**src/rtl/booth_pkg.sv**
```systemverilog
// Shared definitions for the radix-2 Booth multiplier: controller state
// encoding, default operand width and the ALU operation select codes.
package booth_pkg;

  localparam int DEF_WIDTH = 16;

  typedef enum logic [1:0] {
    S_IDLE = 2'd0,
    S_RUN  = 2'd1,
    S_DONE = 2'd2
  } state_t;

  localparam logic OP_SUB = 1'b0;
  localparam logic OP_ADD = 1'b1;

endpackage

```
**src/rtl/booth_step.sv**
```systemverilog
// One radix-2 Booth step: picks the ALU operation from {Q[0], Q-1}, takes the
// ALU result (or keeps A), recovers the true sign of the exact add/sub result
// and performs the arithmetic right shift of {s, A', Q, Q-1}.
module booth_step
  import booth_pkg::*;
#(
  parameter int WIDTH = DEF_WIDTH
) (
  input  logic [WIDTH-1:0] a,
  input  logic [WIDTH-1:0] q,
  input  logic             q1,
  input  logic [WIDTH-1:0] m,
  input  logic [WIDTH-1:0] alu_result,
  output logic [WIDTH-1:0] a_next,
  output logic [WIDTH-1:0] q_next,
  output logic             q1_next,
  output logic             alu_addsub
);

  logic [1:0]       pair;
  logic [WIDTH-1:0] a_sel;
  logic             ovf;
  logic             sign_in;

  assign pair = {q[0], q1};

  // Select A' and the shift-in sign; the ALU result is only trusted for 10/01,
  // and its MSB is corrected by the overflow flag so M = most-negative works
  always_comb begin
    alu_addsub = OP_ADD;
    a_sel      = a;
    ovf        = 1'b0;
    sign_in    = a[WIDTH-1];
    case (pair)
      2'b10: begin
        alu_addsub = OP_SUB;
        a_sel      = alu_result;
        ovf        = (a[WIDTH-1] != m[WIDTH-1]) & (alu_result[WIDTH-1] != a[WIDTH-1]);
        sign_in    = alu_result[WIDTH-1] ^ ovf;
      end
      2'b01: begin
        alu_addsub = OP_ADD;
        a_sel      = alu_result;
        ovf        = (a[WIDTH-1] == m[WIDTH-1]) & (alu_result[WIDTH-1] != a[WIDTH-1]);
        sign_in    = alu_result[WIDTH-1] ^ ovf;
      end
      default: begin
        alu_addsub = OP_ADD;
        a_sel      = a;
        ovf        = 1'b0;
        sign_in    = a[WIDTH-1];
      end
    endcase
  end

  // Shifting {s, A', Q, Q-1} right by one drops the old Q-1
  assign a_next  = {sign_in, a_sel[WIDTH-1:1]};
  assign q_next  = {a_sel[0], q[WIDTH-1:1]};
  assign q1_next = q[0];

endmodule

```
**src/rtl/booth_seq_ctrl.sv**
```systemverilog
// Sequencing controller for the radix-2 Booth signed multiplier. Owns the
// A/Q/Q-1/M registers and the bit counter, drives the shared add/sub ALU once
// per cycle and hands the {A,Q} product back over a valid/ready handshake.
module booth_seq_ctrl
  import booth_pkg::*;
#(
  parameter int WIDTH = DEF_WIDTH
) (
  input  logic               clk,
  input  logic               rst_n,
  input  logic               in_valid,
  output logic               in_ready,
  input  logic [WIDTH-1:0]   multiplicand,
  input  logic [WIDTH-1:0]   multiplier,
  output logic               out_valid,
  input  logic               out_ready,
  output logic [2*WIDTH-1:0] product,
  output logic               busy,
  output logic [WIDTH-1:0]   alu_a,
  output logic [WIDTH-1:0]   alu_b,
  output logic               alu_addsub,
  input  logic [WIDTH-1:0]   alu_result
);

  localparam int CNT_W = $clog2(WIDTH) + 1;

  state_t           state;
  logic [WIDTH-1:0] a;
  logic [WIDTH-1:0] q;
  logic             q1;
  logic [WIDTH-1:0] m;
  logic [CNT_W-1:0] count;

  logic [WIDTH-1:0] a_next;
  logic [WIDTH-1:0] q_next;
  logic             q1_next;

  booth_step #(
    .WIDTH(WIDTH)
  ) u_step (
    .a          (a),
    .q          (q),
    .q1         (q1),
    .m          (m),
    .alu_result (alu_result),
    .a_next     (a_next),
    .q_next     (q_next),
    .q1_next    (q1_next),
    .alu_addsub (alu_addsub)
  );

  // Controller FSM plus datapath registers: load on accept, one Booth step per
  // RUN cycle, hold the product in DONE until the consumer takes it
  always_ff @(posedge clk or negedge rst_n) begin
    if (!rst_n) begin
      state <= S_IDLE;
      a     <= '0;
      q     <= '0;
      q1    <= 1'b0;
      m     <= '0;
      count <= '0;
    end else begin
      case (state)
        S_IDLE: begin
          if (in_valid) begin
            a     <= '0;
            q     <= multiplier;
            q1    <= 1'b0;
            m     <= multiplicand;
            count <= CNT_W'(WIDTH);
            state <= S_RUN;
          end
        end
        S_RUN: begin
          a     <= a_next;
          q     <= q_next;
          q1    <= q1_next;
          count <= count - 1'b1;
          if (count == CNT_W'(1)) begin
            state <= S_DONE;
          end
        end
        S_DONE: begin
          if (out_ready) begin
            state <= S_IDLE;
          end
        end
        default: state <= S_IDLE;
      endcase
    end
  end

  assign in_ready  = (state == S_IDLE);
  assign busy      = (state == S_RUN);
  assign out_valid = (state == S_DONE);
  assign product   = {a, q};
  assign alu_a     = a;
  assign alu_b     = m;

endmodule
```
**config.mk**
```make
export PLATFORM = ihp-sg13g2
export DESIGN_NAME = booth_seq_ctrl
export DESIGN_NICKNAME = d
export VERILOG_FILES = /design/src/rtl/booth_pkg.sv /design/src/rtl/booth_step.sv /design/src/rtl/booth_seq_ctrl.sv
export SDC_FILE = /design/constraint.sdc
export NUM_CORES = 1
export LEC_CHECK = 0
export BUFFER_PORTS_ARGS = -buffer_cell sg13g2_buf_2
export CORE_MARGIN = 20
export CORE_UTILIZATION = 46
export CTS_CLUSTER_SIZE = 5
export DETAILED_ROUTE_END_ITERATION = 8
export MAX_ROUTING_LAYER = Metal4
export PLACE_DENSITY = 0.79
export SYNTH_ARGS = -nofsm -noshare
export SYNTH_HDL_FRONTEND = slang
export SYNTH_HIERARCHICAL = 1
export SYNTH_SLANG_ARGS = --single-unit
```
**constraint.sdc**
```tcl
create_clock -name clk -period 1 [get_ports clk]
set_input_delay 0.05 -clock clk [delete_from_list [all_inputs] [get_ports clk]]
set_output_delay 0.05 -clock clk [all_outputs]
set_load 0.02 [all_outputs]
```
==> Yosys cells after proc, flatten, opt, wreduce, memory -nomap -nowiden <==
Index checks and enable logic that the tools add are counted.
{ "op_classes": {"n_addsub": 1, "eq_ne": 12, "n_mux": 15, "n_bitwise": 4, "reduce_logical": 7} }
{ "ops": {"columns": ["cell", "n"], "rows": [
  ["case mux 16 bit (2 select lines)", 2],
  ["2-to-1 mux 16 bit", 3],
  ["case mux 5 bit (2 select lines)", 1],
  ["2-to-1 mux 2 bit", 3],
  ["case mux 2 bit (3 select lines)", 1],
  ["AND reduction 3 bit", 2],
  ["== test 5 x 1 -> 1 bit, second input constant", 1],
  ["2-to-1 mux 5 bit", 1],
  ["subtractor 5 x 1 -> 5 bit, second input constant", 1],
  ["== test 2 x 1 -> 1 bit, second input constant", 2],
  ["== test 2 bit, second input constant", 2],
  ["inequality test 2 x 1 -> 1 bit, second input constant", 2],
  ["case mux 1 bit (2 select lines)", 2],
  ["AND reduction 2 bit", 2],
  ["inequality test 3 x 1 -> 1 bit, second input constant", 1],
  ["bitwise AND 1 bit", 2],
  ["zero test 2 bit", 1],
  ["2-to-1 mux 1 bit", 2],
  ["inequality test 1 bit", 2],
  ["inequality test 2 bit, second input constant", 1],
  ["nonzero test 2 bit", 1],
  ["OR reduction 2 bit", 1],
  ["XOR 1 bit", 2],
  ["== test 1 bit", 1]
]} }
{ "word_totals": {"reg_bits": 56, "output_inout_bits": 68} }

==> Depth between registers and ports, before layout <==
Gate-level depths: netlist (run 1).
{ "depth": {"ltp_word": 5, "mapped_depth": 7} }

==> Cells and area by module <==
The synthesis (run 1) kept the hierarchy.
{ "by_module_without_submodules": {"columns": ["module", "n_inst", "cells_per_inst", "area_per_inst_um2", "seq_area_each_um2"], "rows": [
  ["booth_seq_ctrl", 1, 194, 4657.5, 2743.4],
  ["booth_step", 1, 47, 611.5, 0.0]
]} }

==> Worst setup path after synthesis (run 1) <==
Ideal clock, no wire load.
{ "synth_path": {"path_type": "register -> register", "from": "register q[0]", "to": "register q[15]", "setup_time_ps": 122, "t_arrival_ps": 945, "required_time_ps": 878, "slack_ps": -67, "stages_incl_launch_ff": 6, "synth_period_minus_slack_ps": 1067, "cell_sequence": "dfrbpq_1 xor2_1 buf_8 mux2_2 mux2_1 mux2_1"} }
{ "synth_via": {"elab_chain_len": 4} }
{ "synth_lines": {"columns": ["item", "line", "source"], "rows": [
  ["from (decl)", "booth_seq_ctrl.sv:29", "logic [WIDTH-1:0] q;"],
  ["from (signal assigned)", "booth_seq_ctrl.sv:67", "q <= multiplier;"],
  ["from (signal assigned)", "booth_seq_ctrl.sv:76", "q <= q_next;"],
  ["== test 2 bit / == test 2 x 1 -> 1 bit (equally long branches)", "booth_step.sv:34", "case (pair)"],
  ["OR reduction 2 bit (no source line) *", null, null],
  ["2-to-1 mux 16 bit *", "booth_step.sv:34", null],
  ["named net q_next[15]", "booth_seq_ctrl.sv:35", "logic [WIDTH-1:0] q_next;"],
  ["case mux 16 bit (2 select lines) *", "booth_seq_ctrl.sv:63", "case (state)"]
]} }
The timed path passes the listed nets; every way through them passes the cells marked *.
A chain may end at the register's enable or synchronous reset.

==> Worst setup path in the final report (run 1) <==
{ "layout_path": {"from": "register q[0]", "to": "register a[3], in the netlist alu_a[3]"} }
{ "layout_via": {"elab_chain_len": 4} }
{ "layout_lines": {"columns": ["item", "line", "source"], "rows": [
  ["== test 2 bit / == test 2 x 1 -> 1 bit (equally long branches)", "booth_step.sv:34", null],
  ["OR reduction 2 bit (no source line) *", null, null],
  ["2-to-1 mux 16 bit *", "booth_step.sv:34", null],
  ["named net a_next[3]", "booth_seq_ctrl.sv:34", "logic [WIDTH-1:0] a_next;"],
  ["case mux 16 bit (2 select lines) *", "booth_seq_ctrl.sv:63", null],
  ["to (signal assigned)", "booth_seq_ctrl.sv:75", "a <= a_next;"],
  ["to (decl)", "booth_seq_ctrl.sv:28", "logic [WIDTH-1:0] a;"]
]} }
Marks and branches as above.

==> metrics.cfg, run 1 <==
[floorplanning]
initial_core_util=0.484
die_w_um=147
placeableCoreArea_mm2=0.0109
nWellTaps=0
rows=27
floorplan.die_area_mm2=0.0216
die_h_um=147
io_pins=120

[synthesis]
syn_inst=241
synth.lib_cells_used.distinct=30
avgSynthCellArea_um2=21.9
ys_warn_count=4
synth_fp_nets=293
synth.mux.area_fraction=0.232
cell_accounting_for_the_most_synthesized_area=dfrbpq_1
synthXorXnorAreaFrac=0.00275
yosys_register_bits=56
largest_family_of_logic_cells_by_synthesized_area=multiplexers
synth_top_cells_by_area=dfrbpq_1, mux2_1, mux2_2
syn-cell-area_mm2=0.00527
yosys.area.top_type_share=0.521
synth_simple_gate_area_share=0.0685
seq_area_frac_synth=0.521
fraction_of_the_mapped_netlist_area_in_compound_gates=0.0671

[clock_tree]
cts-root-to-sink-buffers=2
cts_inserted_buffers=9
clkLatencyLatePin_ns=0.24
clock_sinks=56
htreeDepth=3
tritoncts=done
ctsRootBufferMaster=buf_4
clkSlewWorstSetupHoldPaths_ns=0.05

[detailed_routing]
drc=0
drt_pre_antenna_iters=4
wl_metal4_um=91
average_via_count_per_standard_cell=5.43
metal3WireLength_um=4870
detailroute.via_count=2081
wl_per_cell_um=28.5
ant_nets=0
routedLengthmetal2_um=5960
drtIter0Drc=62
wirelength_um=10900

[grt]
grt_antenna_before_repair=0
track_usage=0.0939
grt_max_degree=9
number_of_global_route_vias_before_repair=2325
wire_length_of_the_first_global_routing_pass_um=16200
grt_overflow=0

[final_layout]
layout_commonest_cell=buf_2
final_layout_size_suffix_gt1_frac=0.436
syn2layout_area_growth_pct=25.5
numnets_final=430
post_layout_utilization_of_the_core=0.608
count_of_non_filler_cells_in_the_finished_layout=383
insertedDiodeCount=0
most-common-layout-cells=buf_2, dfrbpq_1, mux2_1, buf_1, a21o_1

[placed_design]
hpwl_um=8650
port_buffers=119
place.detailed.instances=352
placement.setup.worst_slack_ns=0.00453
gp_routability_congestion=0.683

[job]
timing.max_cap.violations=0

[power]
share_of_power_burned_in_combinational_logic=0.458
peakVddDrop_v=0.0140
power.share.sequential=0.461
p_leak_nw=319
p_clk_frac=0.081
power_switching_mw=3.17
power.internal_mw=7.79
ratio_of_total_power_to_cell_area_mw_per_mm2=1660
netSwitchingFraction=0.289

[min_path]
classification_of_the_worst_slack_hold_path=in -> reg

[sta]
setup_viol=1
layout_min_cycle_time_ns=1.00
timing.fmax_mhz=995
relSlewSlack=0.913
worst_pin_slew_ns=0.218
layout_setup_ws_ns=-0.00499
timing.final.crit_share=1.00
grt_setup_unrepaired=yes
clock-skew-final_ns=0.00625
fin_hold_ws_ns=0.0175
fanout_violations=0
finalHoldViolCount=0
timing.final.max_slew_violations=0

[setup_path]
cp-start-kind=flip-flop
critPathMaxFanout=4
critical_path_class=reg -> reg
cp_num_buf_inv=1
cpLargestDelayFamily=multiplexers
worstPathCellList=xor2_1 -> buf_1 -> mux2_2 -> and2_1 -> a21o_1
crit_required_ns=1.12
cp_slowest_cell=mux2_2
worstPathArrival_ns=1.13
worst_setup_path_end_kind=flip-flop
cp_peak_stage_delay_ns=0.21

[run_status]
run_status=finished with violations
violations=setup timing

registers in the layout, indices dropped and copies added, names as in the netlist:
name,count
alu_a,16
q,16
alu_b,16
q1,1
state,2
count,5
synthesized netlist by cell type, drive strengths merged:
| cell | n |
|---|---|
| nand3 | 1 |
| nor2b | 5 |
| nor3 | 1 |
| or2 | 2 |
| nand2b | 2 |
| a221oi | 1 |
| nor4 | 2 |
| mux2 | 66 |
| buf | 45 |
| inv | 5 |
| a21oi | 3 |
| nor2 | 2 |
| o21ai | 4 |
| xor2 | 1 |
| and2 | 19 |
| a21o | 20 |
| and4 | 1 |
| nand2 | 3 |
| dfrbpq | 56 |
| a22oi | 2 |
through the flow:
step                power [mW]  TNS (ns)  cell area, um2
floorplan                 8.86  -0.00225            5270
detailed placement        10.1         0            6190
finish                    11.0  -0.00499            6610
global route              11.5    -0.751            6610
global placement          9.95         0            6190
CTS                       11.0  -0.00790            6470
power groups by stage:
stage	logic, mW	clock network [mW]	registers, mW
2_1_floorplan	3.34	0	5.52
3_3_place_gp	4.88	0	5.07
3_5_place_dp	4.96	0	5.10
4_1_cts	5.05	0.916	5.06
5_1_grt	5.39	0.974	5.15
6_report	5.02	0.887	5.05
metal layers:
metal	share of wire	global-route usage	up-vias
Metal5	0	-	-
Metal4	0.0083	0	0
Metal3	0.45	0.107	21
Metal2	0.55	0.171	932
Metal1	-	-	1128
repair_timing:
item / in CTS / in global routing
hold buffers: 5 / 8
hold endpoints to repair: 5 / 8
pin swaps: 0 / 1
resized for setup: 3 / 2
setup endpoints to repair: 9 / 32
setup buffers: 1 / 1
worst paths after layout:
path / startpoint / endpoint / slack [ns] / cells after the start
min in group asynchronous: rst_n / q[13] / 0.08 / 1
max in group asynchronous: rst_n / alu_a[1] / 0.61 / 3
worst max-delay path: q[0] / alu_a[3] / -0.005 / 5
worst max register to register: q[0] / alu_a[3] / -0.005 / 5
worst min register to register: alu_b[10] / alu_b[10] / 0.33 / 1
worst min-delay path: multiplicand[1] / alu_b[1] / 0.02 / 2
cell type report:
type                       instances  area, um2
clock buffer                      16        181
fill                             543       4260
inverter                           5       29.0
multi-input combinational        135       1950
sequential                        56       2750
timing repair buffer             171       1700
cells by family after synthesis:
| kind of cell | count (synthesis) |
|---|---|
| flops | 56 |
| simple gates | 38 |
| xor+xnor | 1 |
| compound gates | 30 |
| mux | 66 |
| buf+inv | 50 |
Power figures use the tool's default switching activity.
==> inputs of run 2 (changes only) <==
CAP_MARGIN = 20   (was default)
CORE_UTILIZATION = 47   (was 46)
CTS_BUF_LIST = sg13g2_buf_8   (was default)
HOLD_SLACK_MARGIN = 0.05   (was default)
PLACE_DENSITY = 0.81   (was 0.79)
==> run 2 against run 1 <==
  * The flow still finishes with violations (setup timing)
  * Register-to-register slack about the same
  * Sequential cell count unchanged
  * Hold slack better by 0.049 ns
  * Highest routed layer unchanged
  * Critical endpoint is now alu_a[0]
  * Clock-buffer cell count down 7
  * Global-route usage about the same
  * Clock power up 38%
==> metrics.cfg, run 2 (synthesized netlist as in run 1, its figures left out) <==
[run_status]
run_status=finished with violations  ; unchanged
violations=setup timing  ; unchanged

[final_layout]
layout_commonest_cell=buf_2  ; unchanged
insertedDiodeCount=0  ; unchanged
syn2layout_area_growth_pct=22.7  ; was 25.5%
layout.filler_cells=559  ; was 543
most-common-layout-cells=buf_2, dfrbpq_1, mux2_1, a21o_1, and2_1  ; was buf_2, dfrbpq_1, mux2_1, buf_1, a21o_1
numnets_final=414  ; was 430
multi_input_area_mm2=0.00195  ; unchanged
stdcell_area_mm2=0.00647  ; was 0.00661 mm2
post_layout_utilization_of_the_core=0.600  ; was 0.608
final_layout_size_suffix_gt1_frac=0.460  ; was 0.436
seqCellArea_mm2=0.00275  ; unchanged

[min_path]
classification_of_the_worst_slack_hold_path=in -> reg  ; unchanged
hold-path-cell-count=2  ; unchanged

[power]
power_switching_mw=3.22  ; was 3.17 mW
netSwitchingFraction=0.284  ; was 0.289
ratio_of_total_power_to_cell_area_mw_per_mm2=1750  ; was 1660 mW/mm2
power.share.sequential=0.447  ; was 0.461
p_leak_nw=319  ; about the same
p_clk_frac=0.107  ; was 0.081
report.power.total_mw=11.3  ; was 11.0 mW
share_of_power_burned_in_combinational_logic=0.446  ; was 0.458
power.internal_mw=8.12  ; was 7.79 mW
peakVddDrop_v=0.0185  ; was 0.0140 V

[detailed_routing]
ant_nets=0  ; unchanged
drc=0  ; unchanged
detailroute.via_count=1971  ; was 2081
wirelength_um=10600  ; was 10900 um
drtIter0Drc=62  ; unchanged
average_via_count_per_standard_cell=5.37  ; was 5.43
routedLengthmetal2_um=6030  ; was 5960 um
top_layer_used=Metal4  ; unchanged
drt_pre_antenna_iters=4  ; unchanged
metal3WireLength_um=4540  ; was 4870 um
wl_metal4_um=39  ; was 91 um
wl_per_cell_um=28.9  ; was 28.5 um

[setup_path]
cp_peak_stage_delay_ns=0.19  ; was 0.21 ns
worst_setup_path_end_kind=flip-flop  ; unchanged
worstPathCellList=xor2_1 -> buf_2 -> buf_1 -> mux2_2 -> and2_1 -> a21o_1  ; was xor2_1 -> buf_1 -> mux2_2 -> and2_1 -> a21o_1
crit_required_ns=1.06  ; was 1.12 ns
cp-start-kind=flip-flop  ; unchanged
critPathMaxFanout=2  ; was 4
critical_path_class=reg -> reg  ; unchanged
worstPathArrival_ns=1.07  ; was 1.13 ns
setup.reg_to_reg.worst_slack_ns=-0.008  ; was -0.005 ns
cp_slowest_cell=dfrbpq_2  ; was mux2_2
ff2ff_path_depth=6  ; was 5

[clock_tree]
cts-root-to-sink-buffers=2  ; unchanged
tritoncts=done  ; unchanged
clock_sinks=56  ; unchanged
cts_inserted_buffers=9  ; unchanged
ctsRootBufferMaster=buf_8  ; was buf_4
htreeDepth=3  ; unchanged
clkSlewWorstSetupHoldPaths_ns=0.03  ; was 0.05 ns
clkLatencyLatePin_ns=0.18  ; was 0.24 ns

[floorplanning]
initial_core_util=0.489  ; was 0.484
die_w_um=146  ; was 147 um
rows=27  ; unchanged
nWellTaps=0  ; unchanged
die_h_um=146  ; was 147 um
io_pins=120  ; unchanged
placeableCoreArea_mm2=0.0108  ; was 0.0109 mm2
floorplan.die_area_mm2=0.0213  ; was 0.0216 mm2

[placed_design]
placement.setup.worst_slack_ns=-0.0271  ; was 0.00453 ns
hpwl_um=8750  ; was 8650 um
placed_cell_area_mm2=0.00615  ; was 0.00619 mm2
port_buffers=119  ; unchanged
gp_routability_congestion=0.682  ; was 0.683

[sta]
layout_setup_ws_ns=-0.00800  ; was -0.00499 ns
tns_ns=-0.0118  ; was -0.00499 ns
worst_pin_slew_ns=0.240  ; was 0.218 ns
relSlewSlack=0.904  ; was 0.913
timing.final.crit_share=1.01  ; was 1.00
finalHoldViolCount=0  ; unchanged
grt_setup_unrepaired=yes  ; unchanged
layout_min_cycle_time_ns=1.01  ; was 1.00 ns
clock-skew-final_ns=0.00319  ; was 0.00625 ns
timing.final.max_slew_violations=0  ; unchanged
setup_viol=3  ; was 1
timing.fmax_mhz=992  ; was 995 MHz
fanout_violations=0  ; unchanged

[grt]
track_usage=0.0935  ; was 0.0939
wire_length_of_the_first_global_routing_pass_um=15700  ; was 16200 um
grt_max_degree=9  ; unchanged
grt_antenna_before_repair=0  ; unchanged
grt_overflow=0  ; unchanged
number_of_global_route_vias_before_repair=2174  ; was 2325

[job]
timing.max_cap.violations=0  ; unchanged

==> run 2: through the flow <==
stage                     hold slack (ns)  instances
after floorplan                     0.147        241
after global placement              0.234        348
after detailed placement            0.240        348
after CTS                          0.0535        366
after global routing               0.0590        367
final                              0.0661        367
==> run 2: path summary, 6_finish.rpt <==
kind	startpoint	end
min	multiplicand[7]	alu_b[7]
min reg2reg	alu_b[7]	alu_b[7]
max	q1	alu_a[0]
max reg2reg	q1	alu_a[0]
min in group asynchronous	rst_n	alu_b[13]
max in group asynchronous	rst_n	alu_a[1]
==> run 2: critical path: cells and delay by family (launching register included) <==
family / cells / cell delay (ns)
xor+xnor: 1 / 0.16
mux: 1 / 0.18
compound gates: 1 / 0.10
flops: 1 / 0.19
buf+inv: 2 / 0.20
simple gates: 1 / 0.07
==> run 2: repair_timing <==
action,in CTS,in global routing
cloned,0,0
pin swaps,1,1
gates resized for setup,4,4
setup endpoints to repair,10,23
setup buffers,1,1
hold endpoints to repair,1,0
hold buffers,1,0
==> run 2: per-layer routing <==
metal   global-route usage  up-vias
Metal1                   -     1093
Metal2               0.177      864
Metal3               0.101       14
Metal4                   0        0
Metal5                   -        -
==> run 2: cell type report <==
type | count | area share
clock buffers | 9 | 0.0328
clock inverters | 7 | 0.00589
inverters | 5 | 0.00505
multi-input cells | 135 | 0.302
flip-flops and latches | 56 | 0.425
repair buffers | 155 | 0.229
==> run 2: power groups by stage <==
stage	registers, mW	clock network, mW	logic (mW)
2_1_floorplan	5.52	0	3.34
3_3_place_gp	5.08	0	4.84
3_5_place_dp	5.10	0	4.97
4_1_cts	5.09	1.25	5.11
5_1_grt	5.18	1.32	5.42
6_report	5.07	1.22	5.05
==> inputs of run 3 (changes only) <==
CORE_MARGIN = 22   (was 20)
CORE_UTILIZATION = 46   (was 47)
CTS_BUF_LIST = sg13g2_buf_2 sg13g2_buf_4 sg13g2_buf_8   (was sg13g2_buf_8)
SYNTH_HIERARCHICAL = default   (was 1)
==> run 3 against run 2 <==
  * The flow now finishes without violations
  * Global-route usage increased by 0.46 points
  * Routed wire length up 6.5%
  * Final area rose by 2.0%
  * Non-clock buffer count grew 29
  * Sequential power is 0.8% higher
  * Die area rose by 2.0%
  * Clock skew is 0.0033 ns higher
  * Cell count is 7.4% higher
  * Utilization is 2.6 points higher
  * Via count up 13%
  * Hold slack worse by 0.0013 ns
  * Maximum frequency rose by 5.9%
  * Critical endpoint is now alu_a[7]
  * Largest cell class unchanged
  * Largest power group unchanged
==> metrics.cfg, run 3 <==
[floorplanning]
io_pins=120  ; unchanged
rows=27  ; unchanged
floorplan.die_area_mm2=0.0217  ; was 0.0213 mm2
nWellTaps=0  ; unchanged
die_h_um=147  ; was 146 um
die_w_um=147  ; was 146 um
initial_core_util=0.466  ; was 0.489
placeableCoreArea_mm2=0.0105  ; was 0.0108 mm2

[sta]
clock-skew-final_ns=0.00651  ; was 0.00319 ns
relSlewSlack=0.906  ; was 0.904
timing.fmax_mhz=1050  ; was 992 MHz
tns_ns=0  ; was -0.0118 ns
timing.final.crit_share=0.952  ; was 1.01
timing.final.max_slew_violations=0  ; unchanged
worst_pin_slew_ns=0.237  ; was 0.240 ns
layout_min_cycle_time_ns=0.952  ; was 1.01 ns
fanout_violations=0  ; unchanged
finalHoldViolCount=0  ; unchanged
setup_viol=0  ; was 3

[setup_path]
cp-start-kind=flip-flop  ; unchanged
worst_setup_path_end_kind=flip-flop  ; unchanged
critical_path_class=reg -> reg  ; unchanged
ff2ff_path_depth=6  ; unchanged
critPathMaxFanout=8  ; was 2
worstPathArrival_ns=1.07  ; about the same
crit_required_ns=1.12  ; was 1.06 ns
setup.reg_to_reg.worst_slack_ns=0.05  ; was -0.008 ns
regToRegEndpoint=alu_a[7]  ; was alu_a[0]
worst_r2r_startpoint=q1  ; unchanged

[power]
netSwitchingFraction=0.308  ; was 0.284
p_clk_frac=0.073  ; was 0.107
peakVddDrop_v=0.0206  ; was 0.0185 V
power.share.sequential=0.486  ; was 0.447
report.power.total_mw=10.5  ; was 11.3 mW
power.internal_mw=7.27  ; was 8.12 mW
p_leak_nw=300  ; was 319 nW
ratio_of_total_power_to_cell_area_mw_per_mm2=1590  ; was 1750 mW/mm2
power_switching_mw=3.24  ; was 3.22 mW
share_of_power_burned_in_combinational_logic=0.440  ; was 0.446

[grt]
track_usage=0.0981  ; was 0.0935
wire_length_of_the_first_global_routing_pass_um=16900  ; was 15700 um
grt_overflow=0  ; unchanged
grt_max_degree=9  ; unchanged
number_of_global_route_vias_before_repair=2419  ; was 2174
grt_antenna_before_repair=0  ; unchanged

[final_layout]
final_layout_size_suffix_gt1_frac=0.398  ; was 0.460
stdcell_area_mm2=0.00659  ; was 0.00647 mm2
layout_commonest_cell=buf_2  ; unchanged
numnets_final=448  ; was 414
syn2layout_area_growth_pct=34.2  ; was 22.7%
layout.filler_cells=512  ; was 559
most-common-layout-cells=buf_2, dfrbpq_1, mux2_1, a22oi_1, dlygate4sd3_1  ; was buf_2, dfrbpq_1, mux2_1, a21o_1, and2_1
post_layout_utilization_of_the_core=0.626  ; was 0.600
insertedDiodeCount=0  ; unchanged

[clock_tree]
clkSlewWorstSetupHoldPaths_ns=0.05  ; was 0.03 ns
htreeDepth=3  ; unchanged
cts_inserted_buffers=9  ; unchanged
cts-root-to-sink-buffers=2  ; unchanged
clock_sinks=56  ; unchanged
clkLatencyLatePin_ns=0.23  ; was 0.18 ns
ctsRootBufferMaster=buf_4  ; was buf_8
tritoncts=done  ; unchanged

[synthesis]
fraction_of_the_mapped_netlist_area_in_compound_gates=0.110  ; was 0.0671
synth.mux.area_fraction=0.170  ; was 0.232
syn_inst=232  ; was 241
cell_accounting_for_the_most_synthesized_area=dfrbpq_1  ; unchanged
synth_top_cells_by_area=dfrbpq_1, mux2_1, a22oi_1  ; was dfrbpq_1, mux2_1, mux2_2
synth.lib_cells_used.distinct=26  ; was 30
synthXorXnorAreaFrac=0.00886  ; was 0.00275
ys_dominant_reg_cell=dfrbpq_1  ; unchanged
ys_warn_count=1  ; was 4
largest_family_of_logic_cells_by_synthesized_area=multiplexers  ; unchanged
synthMostInstantiatedCell=dfrbpq_1  ; unchanged
synth.cells.most_frequent=dfrbpq_1, mux2_1, a22oi_1, buf_1, inv_1  ; was dfrbpq_1, mux2_1, buf_1, a21o_1, and2_1
seq_area_frac_synth=0.558  ; was 0.521
synth_fp_nets=284  ; was 293
syn-cell-area_mm2=0.00491  ; was 0.00527 mm2
yosys_register_bits=56  ; unchanged
yosys.area.top_type_share=0.558  ; was 0.521
avgSynthCellArea_um2=21.2  ; was 21.9 um2
synth_simple_gate_area_share=0.0510  ; was 0.0685

[placed_design]
port_buffers=119  ; unchanged
placed_cell_area_mm2=0.00593  ; was 0.00615 mm2
hpwl_um=8810  ; was 8750 um
gp_routability_congestion=0.761  ; was 0.682

[detailed_routing]
wl_per_cell_um=28.7  ; was 28.9 um
detailroute.via_count=2224  ; was 1971
ant_nets=0  ; unchanged
average_via_count_per_standard_cell=5.64  ; was 5.37
drt_pre_antenna_iters=4  ; unchanged
drc=0  ; unchanged
wirelength_um=11300  ; was 10600 um
drtIter0Drc=125  ; was 62

[run_status]
run_status=complete, no violations  ; was finished with violations

[job]
timing.max_cap.violations=0  ; unchanged

[min_path]
classification_of_the_worst_slack_hold_path=in -> async  ; was in -> reg

## run 3: layout make-up
| class | count | area, um2 | share of cell area |
|---|---|---|---|
| Clock buffer | 9 | 131 | 0.0198 |
| Multi-Input combinational cell | 127 | 1670 | 0.253 |
| Timing Repair Buffer | 184 | 1940 | 0.294 |
| Sequential cell | 56 | 2750 | 0.417 |
| Inverter | 18 | 103 | 0.0157 |
## run 3: power groups by stage
stage	logic [mW]	registers [mW]	clock network [mW]
2_1_floorplan	2.74	5.51	0
3_3_place_gp	4.32	5.10	0
3_5_place_dp	4.42	5.13	0
4_1_cts	4.51	5.10	0.802
5_1_grt	4.98	5.21	0.873
6_report	4.63	5.11	0.771
## run 3: cells by family after synthesis
logic type / count (synthesis)
DFF: 56
AOI/OAI and AO/OA: 52
buffers and inverters: 49
muxes: 46
and+or+nand+nor: 26
xor gates and xnor gates: 3
## run 3: worst max path at each step
stage               end     start  slack [ns]  cells past startpoint
4_1_cts            busy  state[1]       0.008                      5
2_1_floorplan  alu_a[1]      q[0]        0.07                      6
6_report       alu_a[7]        q1        0.05                      6
3_5_place_dp   alu_a[7]        q1        0.02                      6
5_1_grt            busy  state[1]      -0.006                      5
3_3_place_gp       q[0]  state[1]        0.03                      5
## run 3: per-stage QoR
stage	std cells	worst slack, ns	hold WS (ns)
after floorplan	232	0.0688	0.147
after global routing	394	-0.00583	0.0635
after CTS	391	0.00763	0.0658
after detailed placement	355	0.0194	0.239
after global placement	355	0.0319	0.239
final	394	0.0482	0.0648
## run 3: critical path, stage by stage, from the launching register on
cell and delay [ns]:
dfrbpq_2 0.21, xor2_1 0.13, buf_2 0.12, buf_8 0.09, mux2_1 0.16, a22oi_1 0.09
inv_1 0.04
## run 3: routing by layer
metal	up-vias	global-route usage	wire length [um]
Metal1	1178	-	-
Metal2	1003	0.171	5710
Metal3	43	0.116	5330
Metal4	0	0.00172	256
Metal5	-	-	0
## run 3: what timing repair did
action | in CTS | in global routing
endpoints found under the hold margin | 27 | 0
resized for setup | 4 | 11
setup buffers | 0 | 3
hold buffers | 27 | 0
pin swaps | 0 | 1
endpoints found under the setup margin | 2 | 25
cloned | 0 | 0
